$ cat src/rtl/alu_pkg.sv
// rtl/alu_pkg.sv - shared opcode/funct encodings and decode types for the ALU issue stage
package alu_pkg;

  localparam logic [6:0] OPC_OP     = 7'b0110011;
  localparam logic [6:0] OPC_OP_IMM = 7'b0010011;
  localparam logic [6:0] OPC_LUI    = 7'b0110111;
  localparam logic [6:0] OPC_AUIPC  = 7'b0010111;

  localparam logic [2:0] ADD     = 3'b000;
  localparam logic [2:0] SLL     = 3'b001;
  localparam logic [2:0] SLT     = 3'b010;
  localparam logic [2:0] SLTU    = 3'b011;
  localparam logic [2:0] XOR     = 3'b100;
  localparam logic [2:0] SRL_SRA = 3'b101;
  localparam logic [2:0] OR      = 3'b110;
  localparam logic [2:0] AND     = 3'b111;

  localparam logic [6:0] F7_ALT  = 7'b0100000;
  localparam logic [6:0] F7_NONE = 7'b0000000;

  typedef enum logic {
    IMM_I,
    IMM_U
  } imm_type_t;

  // True for the opcodes this stage can hand to the ALU.
  function automatic logic is_supported(input logic [6:0] opc);
    return (opc == OPC_OP) || (opc == OPC_OP_IMM) ||
           (opc == OPC_LUI) || (opc == OPC_AUIPC);
  endfunction

endpackage

$ cat src/rtl/imm_gen.sv
// rtl/imm_gen.sv - sign-extended I/U immediate generator
module imm_gen
  import alu_pkg::*;
#(
  parameter int XLEN = 64
) (
  input  logic [31:0]     inst,
  input  imm_type_t       imm_type,
  output logic [XLEN-1:0] imm_val
);

  // Low instruction bits never carry immediate data for I/U forms.
  logic unused_low_bits;
  assign unused_low_bits = ^inst[11:0];

  // Select and sign-extend the immediate field for the decoded format.
  always_comb begin
    imm_val = '0;
    case (imm_type)
      IMM_I:   imm_val = {{(XLEN-12){inst[31]}}, inst[31:20]};
      IMM_U:   imm_val = {{(XLEN-32){inst[31]}}, inst[31:12], 12'b0};
      default: imm_val = '0;
    endcase
  end

endmodule

$ cat src/rtl/alu_issue.sv
// rtl/alu_issue.sv - RV64I decode/issue stage feeding a registered ALU, with result forwarding
module alu_issue
  import alu_pkg::*;
#(
  parameter int XLEN = 64
) (
  input  logic            CLK,
  input  logic            RST_N,
  input  logic            in_valid,
  output logic            in_ready,
  input  logic [31:0]     inst,
  input  logic [XLEN-1:0] pc,
  input  logic            stall,
  output logic [4:0]      rs1_addr,
  output logic [4:0]      rs2_addr,
  input  logic [XLEN-1:0] rs1_data,
  input  logic [XLEN-1:0] rs2_data,
  input  logic [XLEN-1:0] alu_res,
  output logic            imm,
  output logic [XLEN-1:0] op1,
  output logic [XLEN-1:0] op2,
  output logic [2:0]      funct3,
  output logic [6:0]      funct7,
  output logic            out_valid,
  output logic [4:0]      out_rd,
  output logic            wb_valid,
  output logic [4:0]      wb_rd,
  output logic            illegal
);

  logic [XLEN-1:0] op1_q;
  logic [XLEN-1:0] op2_q;
  logic            fwd1;
  logic            fwd2;

  logic            accept;
  logic            transfer;
  logic [6:0]      opcode;

  logic            dec_ok;
  logic            dec_imm;
  logic [2:0]      dec_f3;
  logic [6:0]      dec_f7;
  logic            use_rs1;
  logic            use_rs2;
  logic            op1_is_pc;
  imm_type_t       imm_type;
  logic [XLEN-1:0] imm_val;

  logic            src1_fwd;
  logic            src2_fwd;
  logic [XLEN-1:0] src1_val;
  logic [XLEN-1:0] src2_val;

  assign opcode   = inst[6:0];
  assign rs1_addr = inst[19:15];
  assign rs2_addr = inst[24:20];
  assign in_ready = ~stall;
  assign accept   = in_valid && in_ready;
  assign transfer = out_valid && ~stall;

  imm_gen #(
    .XLEN(XLEN)
  ) u_imm_gen (
    .inst    (inst),
    .imm_type(imm_type),
    .imm_val (imm_val)
  );

  // Classify the incoming word and derive ALU control fields.
  always_comb begin
    dec_ok    = 1'b0;
    dec_imm   = 1'b0;
    dec_f3    = inst[14:12];
    dec_f7    = inst[31:25];
    use_rs1   = 1'b0;
    use_rs2   = 1'b0;
    op1_is_pc = 1'b0;
    imm_type  = IMM_I;
    case (opcode)
      OPC_OP: begin
        dec_ok  = 1'b1;
        use_rs1 = 1'b1;
        use_rs2 = 1'b1;
      end
      OPC_OP_IMM: begin
        // bit 25 belongs to the 6-bit shamt, so it must not leak into funct7
        dec_ok  = 1'b1;
        use_rs1 = 1'b1;
        dec_imm = 1'b1;
        dec_f7  = {inst[31:26], 1'b0};
      end
      OPC_LUI: begin
        dec_ok   = 1'b1;
        dec_imm  = 1'b1;
        imm_type = IMM_U;
        dec_f3   = ADD;
        dec_f7   = F7_NONE;
      end
      OPC_AUIPC: begin
        dec_ok    = 1'b1;
        dec_imm   = 1'b1;
        op1_is_pc = 1'b1;
        imm_type  = IMM_U;
        dec_f3    = ADD;
        dec_f7    = F7_NONE;
      end
      default: dec_ok = 1'b0;
    endcase
  end

  // Operand 1 source: x0, in-flight producer, result on the wb bus, or regfile.
  always_comb begin
    src1_fwd = 1'b0;
    src1_val = '0;
    if (!use_rs1) begin
      src1_val = op1_is_pc ? pc : '0;
    end else if (rs1_addr == 5'd0) begin
      src1_val = '0;
    end else if (transfer && (out_rd == rs1_addr) && (out_rd != 5'd0)) begin
      src1_fwd = 1'b1;
    end else if (wb_valid && (wb_rd == rs1_addr) && (wb_rd != 5'd0)) begin
      src1_val = alu_res;
    end else begin
      src1_val = rs1_data;
    end
  end

  // Operand 2 source: immediate for non-register forms, otherwise as operand 1.
  always_comb begin
    src2_fwd = 1'b0;
    src2_val = '0;
    if (!use_rs2) begin
      src2_val = imm_val;
    end else if (rs2_addr == 5'd0) begin
      src2_val = '0;
    end else if (transfer && (out_rd == rs2_addr) && (out_rd != 5'd0)) begin
      src2_fwd = 1'b1;
    end else if (wb_valid && (wb_rd == rs2_addr) && (wb_rd != 5'd0)) begin
      src2_val = alu_res;
    end else begin
      src2_val = rs2_data;
    end
  end

  // Issue registers, forwarding flags, writeback tag and illegal pulse.
  always_ff @(posedge CLK) begin
    if (!RST_N) begin
      out_valid <= 1'b0;
      out_rd    <= '0;
      imm       <= 1'b0;
      funct3    <= '0;
      funct7    <= '0;
      op1_q     <= '0;
      op2_q     <= '0;
      fwd1      <= 1'b0;
      fwd2      <= 1'b0;
      wb_valid  <= 1'b0;
      wb_rd     <= '0;
      illegal   <= 1'b0;
    end else begin
      illegal  <= accept && !dec_ok;
      wb_valid <= transfer && (out_rd != 5'd0);
      wb_rd    <= out_rd;
      if (stall) begin
        // capture the producer's result now; the ALU will move on after release
        if (fwd1) begin
          op1_q <= alu_res;
          fwd1  <= 1'b0;
        end
        if (fwd2) begin
          op2_q <= alu_res;
          fwd2  <= 1'b0;
        end
      end else if (accept && dec_ok) begin
        out_valid <= 1'b1;
        out_rd    <= inst[11:7];
        imm       <= dec_imm;
        funct3    <= dec_f3;
        funct7    <= dec_f7;
        op1_q     <= src1_val;
        op2_q     <= src2_val;
        fwd1      <= src1_fwd;
        fwd2      <= src2_fwd;
      end else begin
        out_valid <= 1'b0;
      end
    end
  end

  assign op1 = fwd1 ? alu_res : op1_q;
  assign op2 = fwd2 ? alu_res : op2_q;

endmodule

$ cat config.mk
export PLATFORM = asap7
export DESIGN_NAME = alu_issue
export DESIGN_NICKNAME = d
export VERILOG_FILES = /design/src/rtl/alu_pkg.sv /design/src/rtl/imm_gen.sv /design/src/rtl/alu_issue.sv
export SDC_FILE = /design/constraint.sdc
export NUM_CORES = 1
export LEC_CHECK = 0
export BUFFER_PORTS_ARGS = -buffer_cell BUFx3_ASAP7_75t_R
export CORE_ASPECT_RATIO = 1.1
export CORE_UTILIZATION = 30
export CORNER = BC
export DETAILED_ROUTE_END_ITERATION = 6
export PLACE_DENSITY = 0.63
export SLEW_MARGIN = 20
export SYNTH_ARGS = -nofsm -noshare
export SYNTH_HDL_FRONTEND = slang
export SYNTH_SLANG_ARGS = --single-unit
$ cat constraint.sdc
# times in ps, capacitances in fF
create_clock -name CLK -period 300 [get_ports CLK]
set_input_delay 75 -clock CLK [delete_from_list [all_inputs] [get_ports CLK]]
set_output_delay 75 -clock CLK [all_outputs]
set_load 1 [all_outputs]
## Word-level counts from Yosys, hierarchy flattened

Cells that the tools add are included.

| word-level totals | value |
|---|---|
| register bits after elaboration | 154 |
| bits in latches | 0 |
| bits in writable memories | 0 |
| ROM bits | 0 |
| memories kept | 0 |

| cells by class | value |
|---|---|
| add/subtract/negate cells | 0 |
| $mul | 0 |
| div/mod/pow operators | 0 |
| $lt $le $gt $ge | 0 |
| equality and inequality tests | 8 |
| shift-type cells | 0 |
| muxes and demuxes | 31 |
| bitwise logic cells | 3 |
| reduce and logical (&&, ||, !) cells | 25 |

Operators by type and width:

| operator | count |
|---|---|
| $mux 64 | 15 |
| $pmux 64 s2 | 1 |
| $eq 5x5->1 | 4 |
| $eq 7x5->1 const B | 2 |
| $eq 7x6->1 const B | 2 |
| $pmux 7 s2 | 1 |
| $logic_and 1x1->1 | 13 |
| $mux 1 | 13 |
| $logic_not 5->1 | 2 |
| $reduce_bool 5->1 | 2 |
| $reduce_or 2->1 | 3 |
| $reduce_or 4->1 | 1 |
| $mux 3 | 1 |
| $not 1->1 | 3 |
| $reduce_or 3->1 | 1 |
| $reduce_and 2->1 | 1 |
| $reduce_bool 2->1 | 1 |
| $logic_not 1->1 | 1 |

## Logic depth before layout (Yosys ltp)

Gate-level depths: netlist of the first run.

| logic depth | value |
|---|---|
| word-level depth | 9 |
| gate-level depth with buffers | 9 |
| gate-level depth less buffers | 6 |

## Cells and area by module

Synthesis of the first run repeated with hierarchy kept, for this count alone.

| unflattened totals | value |
|---|---|
| cells, all modules | 1855 |
| area, all modules | 200.810 um2 |

By module, submodules not included:

| module | instances | cells an instance | area an instance (um2) | seq. area each (um2) |
|---|---|---|---|---|
| alu_issue | 1 | 1764 | 193.068 | 44.906 |
| imm_gen | 1 | 91 | 7.742 | 0.000 |

## Least setup slack after synthesis of the first run

No wires, ideal clock.

| timing path | value |
|---|---|
| kind | in2reg |
| start | input port inst[1] |
| end | register op2_q[42] |
| data arrival time | 229.7 ps |
| required time | 284.8 ps |
| setup slack | 55.1 ps |
| stages | 9 |
| path buffers | 3 |
| cell sequence | NAND2x1 OR4x1 BUFx3 NOR2x2 BUFx3 BUFx2 AO21x1 AO21x1 AND3x2 |

| between the ends | value |
|---|---|
| word-level cells in the longest chain between the ends | 5 |
| elaborated cells between the ends (all ways) | 12 |
| those cells by class | eq/ne (4); mux (5); reduce/logical (3) |

Ends and longest elaborated chain:

| what | RTL line | source |
|---|---|---|
| start: declaration | alu_issue.sv:11 | `input logic [31:0] inst,` |
| $eq 7x6->1 or $eq 7x5->1 (tied branches) | alu_issue.sv:80 | `case (opcode)` |
| $mux 1 or $reduce_or 4->1 (tied branches) | - |  |
| $mux 64 or $mux 1 (tied branches) | alu_issue.sv:133, alu_issue.sv:80 |  |
| $mux 64 or $logic_and 1x1->1 (tied branches) | alu_issue.sv:175 | `end else if (accept && dec_ok) begin` |
| $mux 64 or $reduce_bool 2->1 (tied branches) | - |  |
| end signal: assignment | alu_issue.sv:172 | `op2_q <= alu_res;` |
| end signal: assignment | alu_issue.sv:182 | `op2_q <= src2_val;` |
| end: declaration | alu_issue.sv:32 | `logic [XLEN-1:0] op2_q;` |

Several ways; a longest one is shown, not always the timed one. The select of a mux whose other input is x is not followed.
A chain may end at the register's enable or synchronous reset.

## Worst setup path after layout of the first run

| timing path | value |
|---|---|
| start | register fwd2 |
| end | output port op2[37] |

| between the ends | value |
|---|---|
| word-level cells in the longest chain between the ends | 1 |

Ends and longest elaborated chain:

| what | RTL line | source |
|---|---|---|
| start: declaration | alu_issue.sv:34 | `logic fwd2;` |
| start signal: assignment | alu_issue.sv:184 | `fwd2 <= src2_fwd;` |
| $mux 64 | - |  |
| end: declaration | alu_issue.sv:21 | `output logic [XLEN-1:0] op2,` |

No other way between the ends.

==> results of run 1 <==
-- cell type report --
cell class / count / area (um2) / share of cell area, %
flip-flops and latches: 154 / 44.9 / 19.5
multi-input cells: 1207 / 118 / 51.3
inverters: 156 / 6.91 / 2.99
clock inverters: 5 / 0.437 / 0.189
clock buffers: 27 / 7.54 / 3.27
repair buffers: 515 / 47.1 / 20.4
well taps: 190 / 5.54 / 2.40
-- flip-flops by register name (all words and copies together), names as in the netlist --
signal / count
wb_rd: 5
funct3: 3
imm: 1
op2_q: 64
funct7: 7
op1_q: 64
wb_valid: 1
fwd2: 1
out_rd: 5
fwd1: 1
out_valid: 1
illegal: 1
-- worst paths after layout --
| path | from | to | slack [ps] |
|---|---|---|---|
| worst min-delay path | inst[11] | out_rd[4] | 25 |
| worst max-delay path | fwd2 | op2[37] | -5 |
| worst max register to register | wb_rd[4] | op2_q[42] | 50 |
| worst min register to register | out_valid | wb_valid | 49 |
-- cells in the final DEF, fill, tap and decap left out, types with 18 or more instances in the layout --
master,n
BUFx3,485
AO21x1,376
AND2x2,278
OA21x2,207
INVx1,153
DFFHQNx1,153
AND3x1,101
OA211x2,48
AO221x1,41
AO22x1,38
BUFx6f,27
XNOR2x2,18
-- repair_timing --
action / 4_1_cts / 5_1_grt
gates resized for setup: 4 / 21
cloned: 0 / 0
pin swaps: 0 / 8
setup endpoints to repair: 6 / 38
setup buffers: 0 / 4
-- critical path, stage by stage (launching register included) --
cell      delay, ps
DFFHQNx1         44
INVx2             8
BUFx4f           24
NAND2x2          27
OAI21x1          13
BUFx3            18
-- power breakdown --
group	switching [mW]	internal [mW]	leakage, nW
registers	0.00136	0.781	25.5
logic	0.139	0.178	157
clock network	0.388	0.726	7.83
-- per-layer routing --
metal / GRT usage (%) / routed length [um] / vias to the layer above
M1: - / - / 6552
M6: 0 / 10 / 0
M4: 5.33 / 1030 / 278
M3: 23.7 / 3350 / 1697
M5: 3.14 / 298 / 4
M7: 0 / 0 / -
M2: 25.3 / 2460 / 9638
-- cells by family (layout without fill, tap and decap cells) --
logic type | count (synthesis) | count (layout) | share of synthesized area [%]
AOI/OAI and AO/OA | 728 | 728 | 40.1
xor gates and xnor gates | 23 | 23 | 2.03
buffers and inverters | 317 | 703 | 10.6
DFF | 154 | 154 | 24.7
and+or+nand+nor | 456 | 456 | 22.6
-- stage by stage --
| step | hold WS (ps) | power (mW) | instances | setup TNS, ps |
|---|---|---|---|---|
| after CTS | 20.7 | 2.23 | 2250 | 0 |
| after global routing | 20.1 | 2.26 | 2254 | -29.3 |
| final | 25.4 | 2.21 | 2254 | -10.9 |
| after global placement | 51.2 | 1.12 | 2218 | 0 |
| after floorplan | 48.6 | 0.946 | 1678 | 0 |
| after detailed placement | 52.0 | 1.12 | 2218 | 0 |
==> qor.csv, run 1 <==
stage,metric,value,unit
min_path,worst hold stages,2,
timing,Setup-failing EPs final,4,
critical_path,Crit. End Element,output port,
final_layout,design area,231,um2
clocking,CTS tree,done,
final_layout,post-layout util,38.4,%
run_status,failing checks,setup timing,
drt,DRC violations left,0,
logic_synthesis,count of cell types in the netlist,34,
floorplanning,Die H,27.8,um
clocking,clk sink count,154,
run_status,status,"finished, violations left",
logic_synthesis,yosys warns,1,
global_route,vias in the first global route,16160,
logic_synthesis,Syn Area/Cell,0.108,um2
drt,final wirelength,7150,um
floorplanning,die span in x,25.5,um
final_layout,Antenna diodes,0,
placed_design,pre-CTS WS,19.5,ps
logic_synthesis,synthesized net count,1970,
timing,Rel. slew slack,43.3,%
timing,Hold Fails Final Rpt,0,
floorplanning,Starting Density,30.2,%
logic_synthesis,Main synth FF type,DFFHQNx1,
run,Max-Cap Viols,0,
power,Leakage,190,nW
floorplanning,# IOs,455,
power,power per cell area,9590,mW/mm2
logic_synthesis,"FFs w/ async S/R, synth",0,%
critical_path,crit path DAT,230,ps
logic_synthesis,most common cell in the netlist,AO21x1,
timing,Tmin final,305,ps
logic_synthesis,Synth top area share,24.7,%
timing,worst-margin pin slew,181,ps
clocking,TritonCTS Buffers,17,
logic_synthesis,"top cells by area, synth","DFFHQNx1 (25%), AO21x1 (18%), AND2x2 (14%), OA21x2 (12%), BUFx2 (5.4%)",
floorplanning,Rows,95,
power,worst vdd ir,5.42,mV
clocking,H-tree depth,4,
critical_path,CP required,225,ps
logic_synthesis,Yosys top cell by area,DFFHQNx1,
global_route,total grt overflow,0,
global_route,largest net degree at the start of global routing,63,
drt,post-route ant nets,0,
logic_synthesis,cells after synthesis,1678,
logic_synthesis,Seq cells post-synth,154,
clocking,Max clock buf depth,2,
critical_path,crit path kind,reg -> out,
placed_design,HPWL Detailed,5320,um
final_layout,nets@finish,2343,
timing,Max Fclk,3.28,GHz
drt,DR pass1 iterations,4,
timing,final setup margin,-5.31,ps
final_layout,share of layout cells above drive strength 1,55.5,%
floorplanning,core box area,601,um2
critical_path,Worst Reg-to-Reg Cells,7,
clocking,"Clk Latency, worst-skew pair",63,ps
drt,Iter 0 DRT Violations,411,
clocking,Root Buffer,BUFx8,
placed_design,gpl congestion,0.590,
timing,Max Slew Vio Count,0,
logic_synthesis,Post-Syn Area,182,um2
clocking,Worst-path clk slew,11,ps
critical_path,Setup crit start kind,flop,
timing,fin crit share,102,%
final_layout,synthesis-to-finish area growth,27.0,%
critical_path,CP max FO,39,
clocking,hold buffers post-CTS,0,
drt,via count,18169,
global_route,All-Layer GR Usage,11.8,%
min_path,Hold Crit Class,in -> reg,
final_layout,FILL cells,2943,
drt,wire per inst,3.17,um
logic_synthesis,most frequent cells after synthesis,"AO21x1 (376), AND2x2 (290), OA21x2 (207), INVx1 (156), DFFHQNx1 (154)",
logic_synthesis,post-synthesis sequential area ratio,24.7,%
global_route,first-pass GRT wire length,10100,um
timing,clock skew,5.57,ps
placed_design,Area after DPL,221,um2
drt,DR vias/cell,8.06,
floorplanning,Die Area,708,um2
placed_design,buffers added on ports,454,
(Power assumes the default switching activity.)
==> run 2, diff against run 1 <==
--- a/config.mk
+++ b/config.mk
@@ -10,8 +10,10 @@
 export CORE_UTILIZATION = 30
 export CORNER = BC
 export DETAILED_ROUTE_END_ITERATION = 6
-export PLACE_DENSITY = 0.63
+export PLACE_DENSITY = 0.62
 export SLEW_MARGIN = 20
 export SYNTH_ARGS = -nofsm -noshare
 export SYNTH_HDL_FRONTEND = slang
+export SYNTH_HIERARCHICAL = 1
+export SYNTH_MINIMUM_KEEP_SIZE = 0
 export SYNTH_SLANG_ARGS = --single-unit
==> qor.csv, run 2 <==
stage,metric,value,unit
final_layout,most frequent cells in the layout,"BUFx3 (501), AO21x1 (309), AND2x2 (264)",
critical_path,crit path kind,reg -> out,
run_status,failing checks,setup timing,
power,Power Total,2.30,mW
timing,worst hold slack,12.5,ps
power,power per cell area,9310,mW/mm2
timing,Setup-failing EPs final,43,
placed_design,HPWL Detailed,6090,um
placed_design,buffers added on ports,454,
drt,via count,19828,
placed_design,Area after DPL,238,um2
min_path,HP Start,inst[8],
global_route,total grt overflow,0,
timing,worst-margin pin slew,186,ps
logic_synthesis,count of cell types in the netlist,35,
final_layout,final cell count without fillers,2409,
timing,Rel. slew slack,41.8,%
logic_synthesis,Yosys top cell by area,DFFHQNx1,
timing,final setup margin,-13.4,ps
critical_path,Setup crit start kind,flop,
timing,Max Fclk,3.19,GHz
clocking,Worst-path clk slew,12,ps
logic_synthesis,most frequent cells after synthesis,"AO21x1 (315), AND2x2 (267), BUFx2 (198), AND3x1 (167)",
global_route,All-Layer GR Usage,12.2,%
floorplanning,core box area,665,um2
critical_path,CP max-delay cell,DFFHQNx2,
placed_design,gpl congestion,0.588,
timing,clock skew,23.3,ps
run_status,status,"finished, violations left",
critical_path,Critical Path Source,fwd1,
logic_synthesis,"FFs w/ async S/R, synth",0,%
floorplanning,Starting Density,30.2,%
clocking,"Clk Latency, worst-skew pair",77,ps
critical_path,Worst Reg-to-Reg Cells,7,
drt,final wirelength,8130,um
logic_synthesis,"top cells by area, synth","DFFHQNx1 (22%), AO21x1 (14%), AND2x2 (12%), OA21x2 (8.3%), AND3x1 (7.3%)",
clocking,Root Buffer,BUFx8,
final_layout,FILL cells,3309,
global_route,vias in the first global route,18170,
min_path,worst hold stages,2,
critical_path,biggest cell delay along the critical path,54,ps
clocking,Max clock buf depth,2,
critical_path,r2r setup slk,-4,ps
floorplanning,Rows,100,
drt,Routed M2 length,2890,um
power,Leakage,193,nW
critical_path,worst-path cell chain,"BUFx12f, AND2x4, AO21x2, BUFx3",
floorplanning,die span in x,26.7,um
placed_design,placed insts,2371,
global_route,largest net degree at the start of global routing,63,
global_route,first-pass GRT wire length,11500,um
power,switching power,0.626,mW
critical_path,worst r2r dst,op1_q[36],
drt,routed length on M4,1010,um
logic_synthesis,Syn Area/Cell,0.108,um2
critical_path,CP max FO,33,
logic_synthesis,Synth top area share,22.4,%
power,sw frac,27.2,%
clocking,clk sink count,154,
timing,Hold Fails Final Rpt,0,
floorplanning,# IOs,455,
final_layout,synthesis-to-finish area growth,23.2,%
timing,Max Slew Vio Count,0,
power,Seq pwr share,34.8,%
power,Pint,1.68,mW
final_layout,share of layout cells above drive strength 1,53.7,%
timing,RSZ-0062 raised after global routing,yes,
drt,Routed M3 length,3900,um
drt,wire per inst,3.37,um
floorplanning,Die Area,777,um2
logic_synthesis,synthesized net count,2147,
critical_path,R2R Path Start,wb_rd[2],
drt,Iter 0 DRT Violations,470,
critical_path,crit path DAT,238,ps
power,worst vdd ir,5.72,mV
final_layout,design area,247,um2
min_path,Hold Crit Class,in -> reg,
logic_synthesis,Seq cells post-synth,154,
power,combinational power share,19.8,%
drt,DR vias/cell,8.23,
final_layout,"commonest non-fill, non-tap cell in the layout",BUFx3,
logic_synthesis,Main synth FF type,DFFHQNx1,
final_layout,Largest regs,"op1_q (64), op2_q (64), funct7 (7)",
logic_synthesis,Post-Syn Area,201,um2
logic_synthesis,most common cell in the netlist,AO21x1,
logic_synthesis,cells after synthesis,1855,
logic_synthesis,yosys warns,33,
clocking,TritonCTS Buffers,17,
timing,Tmin final,313,ps
final_layout,nets@finish,2488,
final_layout,post-layout util,37.2,%
run,Max-Cap Viols,0,
final_layout,Antenna diodes,0,
critical_path,CP required,225,ps
clocking,CTS tree,done,
min_path,hold path endpoint,out_rd[1],
logic_synthesis,post-synthesis sequential area ratio,22.4,%
timing,fin crit share,104,%
critical_path,Crit. End Element,output port,
clocking,H-tree depth,4,
drt,post-route ant nets,0,
drt,DR pass1 iterations,4,
floorplanning,Die H,29.1,um
power,clock share of power,45.4,%
drt,DRC violations left,0,
## run 2: cell count changes after synthesis, moves of 16 or more
cell,before,now
AO21x1,376,315
AO221x1,41,25
AND2x2,290,267
AND3x1,101,167
OA31x2,0,16
OA21x2,207,164
NAND2x1,16,34
OR2x2,3,25
AOI21x1,0,16
AND4x1,3,36
BUFx2,134,198
OA211x2,48,82
AO22x1,38,71
## run 2: metal layers
| layer | global-route usage, % | up-vias |
|---|---|---|
| M7 | 0 | - |
| M6 | 0 | 0 |
| M5 | 3.72 | 2 |
| M4 | 4.79 | 298 |
| M3 | 24.7 | 1716 |
| M2 | 26.5 | 10729 |
| M1 | - | 7083 |
## run 2: power groups by stage
| stage | registers, mW | clock network [mW] | logic (mW) |
|---|---|---|---|
| after detailed placement | 0.825 | 0 | 0.455 |
| after floorplan | 0.824 | 0 | 0.245 |
| after global placement | 0.825 | 0 | 0.454 |
| after CTS | 0.802 | 1.04 | 0.456 |
| after global routing | 0.802 | 1.08 | 0.473 |
| final | 0.802 | 1.05 | 0.457 |
## run 2: worst max-delay path by stage
stage,end,slack [ps],cells after the start
2_1_floorplan,op2_q[20],9,12
3_3_place_gp,op2_q[43],5,8
3_5_place_dp,op2_q[37],5,8
4_1_cts,op1[46],3,4
5_1_grt,op1[26],-18,4
6_report,op1[26],-13,4
## run 2: layout make-up
class / instances / area, um2 / area share, %
multi-input combinational: 1315 / 131 / 53.1
clock inverter: 10 / 0.977 / 0.395
timing repair buffer: 544 / 50.6 / 20.5
sequential: 154 / 45.0 / 18.2
tap: 200 / 5.83 / 2.36
inverter: 164 / 7.29 / 2.95
clock buffer: 22 / 6.28 / 2.54
## run 2: worst max-delay path, delay by kind of cell, from the launching register on
family / cells / cell delay (ps)
and+or+nand+nor: 1 / 28
DFF: 1 / 54
buffers and inverters: 2 / 34
AOI/OAI and AO/OA: 1 / 21
## run 2: metrics by stage
step / TNS, ps / worst slack, ps
detailed placement: 0 / 4.53
CTS: 0 / 2.91
finish: -224 / -13.4
floorplan: 0 / 8.51
global route: -507 / -18.3
global placement: 0 / 5.49
## run 2: cell families (layout without fill, tap and decap cells)
| group | after synthesis | count (layout) | share of synthesized area (%) |
|---|---|---|---|
| simple gates | 585 | 585 | 26.3 |
| flops | 154 | 154 | 22.4 |
| compound gates | 705 | 705 | 36.9 |
| xor+xnor | 25 | 25 | 2.05 |
| buf+inv | 386 | 740 | 12.4 |
## run 2: repair_timing
action / 4_1_cts / 5_1_grt
cloned: 0 / 1
gates resized for setup: 3 / 35
hold buffers: 0 / 0
pin swaps: 0 / 5
setup buffers: 0 / 5
setup endpoints to repair: 16 / 134
hold endpoints to repair: 0 / 0
==> run 3, diff against run 2 <==
--- a/config.mk
+++ b/config.mk
@@ -7,10 +7,10 @@
 export LEC_CHECK = 0
 export BUFFER_PORTS_ARGS = -buffer_cell BUFx3_ASAP7_75t_R
 export CORE_ASPECT_RATIO = 1.1
-export CORE_UTILIZATION = 30
+export CORE_UTILIZATION = 55
 export CORNER = BC
 export DETAILED_ROUTE_END_ITERATION = 6
-export PLACE_DENSITY = 0.62
+export PLACE_DENSITY = 0.94
 export SLEW_MARGIN = 20
 export SYNTH_ARGS = -nofsm -noshare
 export SYNTH_HDL_FRONTEND = slang
==> qor.csv, run 3 (synthesis results as in run 2) <==
stage,metric,value,unit
final_layout,nets@finish,2459,
critical_path,crit path DAT,228,ps
clocking,CTS tree,done,
drt,DRC violations left,0,
global_route,first-pass GRT wire length,9880,um
drt,DR pass1 iterations,6,
critical_path,worst-path cell chain,"BUFx8, AND2x2, AO21x1, BUFx3",
global_route,total grt overflow,0,
timing,worst-margin pin slew,165,ps
timing,Setup-failing EPs final,10,
clocking,"Clk Latency, worst-skew pair",65,ps
floorplanning,Starting Density,56.2,%
final_layout,Antenna diodes,0,
min_path,Hold Crit Class,in -> reg,
timing,Tmin final,303,ps
timing,clock skew,4.16,ps
clocking,H-tree depth,4,
clocking,postcts setup bufs,0,
floorplanning,die span in x,20.2,um
critical_path,CP required,225,ps
placed_design,HPWL Detailed,4940,um
floorplanning,# IOs,455,
clocking,hold buffers post-CTS,0,
final_layout,share of layout cells above drive strength 1,52.6,%
floorplanning,Rows,73,
power,Leakage,185,nW
placed_design,pre-CTS WS,11.6,ps
critical_path,CP max FO,48,
run,Max-Cap Viols,0,
drt,DR vias/cell,8.54,
final_layout,"commonest non-fill, non-tap cell in the layout",BUFx3,
final_layout,Largest regs,"op1_q (64), op2_q (64), funct7 (7)",
critical_path,Crit. End Element,output port,
critical_path,"CP delay by family, top",buffers and inverters,
critical_path,biggest cell delay along the critical path,44,ps
global_route,All-Layer GR Usage,17.7,%
floorplanning,core box area,358,um2
critical_path,R2R Path Start,wb_rd[4],
critical_path,Setup crit start kind,flop,
timing,fin crit share,101,%
critical_path,CP max-delay cell,DFFHQNx1,
drt,Iter 0 DRT Violations,560,
timing,Max Slew Vio Count,0,
floorplanning,Die H,22.0,um
min_path,HP Start,inst[7],
drt,post-route ant nets,0,
clocking,Max clock buf depth,2,
global_route,vias in the first global route,17931,
final_layout,synthesis-to-finish area growth,19.8,%
power,Power Total,2.14,mW
global_route,largest net degree at the start of global routing,72,
placed_design,buffers added on ports,454,
timing,RSZ-0062 raised after global routing,yes,
final_layout,post-layout util,67.3,%
run_status,failing checks,setup timing,
run_status,status,"finished, violations left",
drt,final wirelength,6780,um
critical_path,crit path kind,reg -> out,
drt,Routed M3 length,3220,um
power,power per cell area,8880,mW/mm2
final_layout,most frequent cells in the layout,"BUFx3 (486), AO21x1 (315), AND2x2 (267)",
critical_path,worst path buffer plus inverter count,2,
timing,setup TNS,-17.7,ps
placed_design,gpl congestion,0.608,
drt,via count,19861,
critical_path,Critical Path Source,fwd2,
floorplanning,Die Area,446,um2
timing,Rel. slew slack,48.4,%
clocking,Root Buffer,BUFx4,
clocking,clk sink count,154,
clocking,TritonCTS Buffers,17,
drt,routed length on M4,1300,um
clocking,Worst-path clk slew,14,ps
drt,wire per inst,2.92,um
drt,Routed M2 length,1920,um
power,worst vdd ir,4.71,mV
timing,final setup margin,-3.45,ps
timing,Max Fclk,3.30,GHz
timing,Hold Fails Final Rpt,0,
[run 3: cell types whose count changed in the layout (fill, tap and decap cells not counted), sizes merged]
cell | before | now
BUF | 566 | 542
INV | 174 | 169
[run 3: worst paths after layout]
| path | endpoint | slack, ps | cells after the start |
|---|---|---|---|
| max reg2reg | op2_q[3] | 24 | 7 |
| min reg2reg | imm | 42 | 1 |
| max | op2[38] | -3 | 4 |
| min | out_rd[0] | 23 | 2 |
[run 3: report_power, final]
group	leakage, nW	total, mW	switching, mW	internal, mW
clock	5.86	0.894	0.342	0.552
combinational	154	0.442	0.195	0.247
sequential	25.3	0.800	0.00813	0.792
total	185	2.14	0.545	1.59
[run 3: stage by stage]
step	instances	hold WS (ps)	cell area, um2
after global placement	2294	40.6	234
after CTS	2326	19.5	240
after detailed placement	2294	42.2	234
final	2326	23.2	241
after floorplan	1855	39.0	201
after global routing	2326	19.4	241
[run 3: timing repair]
item | CTS | global route
gates resized for setup | 4 | 9
cloned | 0 | 0
endpoints found under the setup margin | 80 | 93
[run 3: cell type report]
type	instances	area [um2]
timing repair buffer	515	46.8
fill	1725	117
inverter	164	7.25
clock inverter	5	0.408
tap	146	4.26
sequential	154	44.9
clock buffer	27	5.80
multi-input combinational	1315	131
[run 3: worst reg2reg max path, delay by kind of cell (launching register included)]
family	cells	stage delay, ps
DFF	1	55
and+or+nand+nor	4	158
AOI/OAI and AO/OA	2	32
buffers and inverters	1	23
[run 3: layer usage]
metal | vias up | global-route usage, % | share of wire [%]
M1 | 7029 | - | -
M2 | 10094 | 36.8 | 28
M3 | 2397 | 36.1 | 47
M4 | 337 | 7.50 | 19
M5 | 4 | 5.73 | 5.0
M6 | 0 | 0 | 0.015
M7 | - | 0 | 0
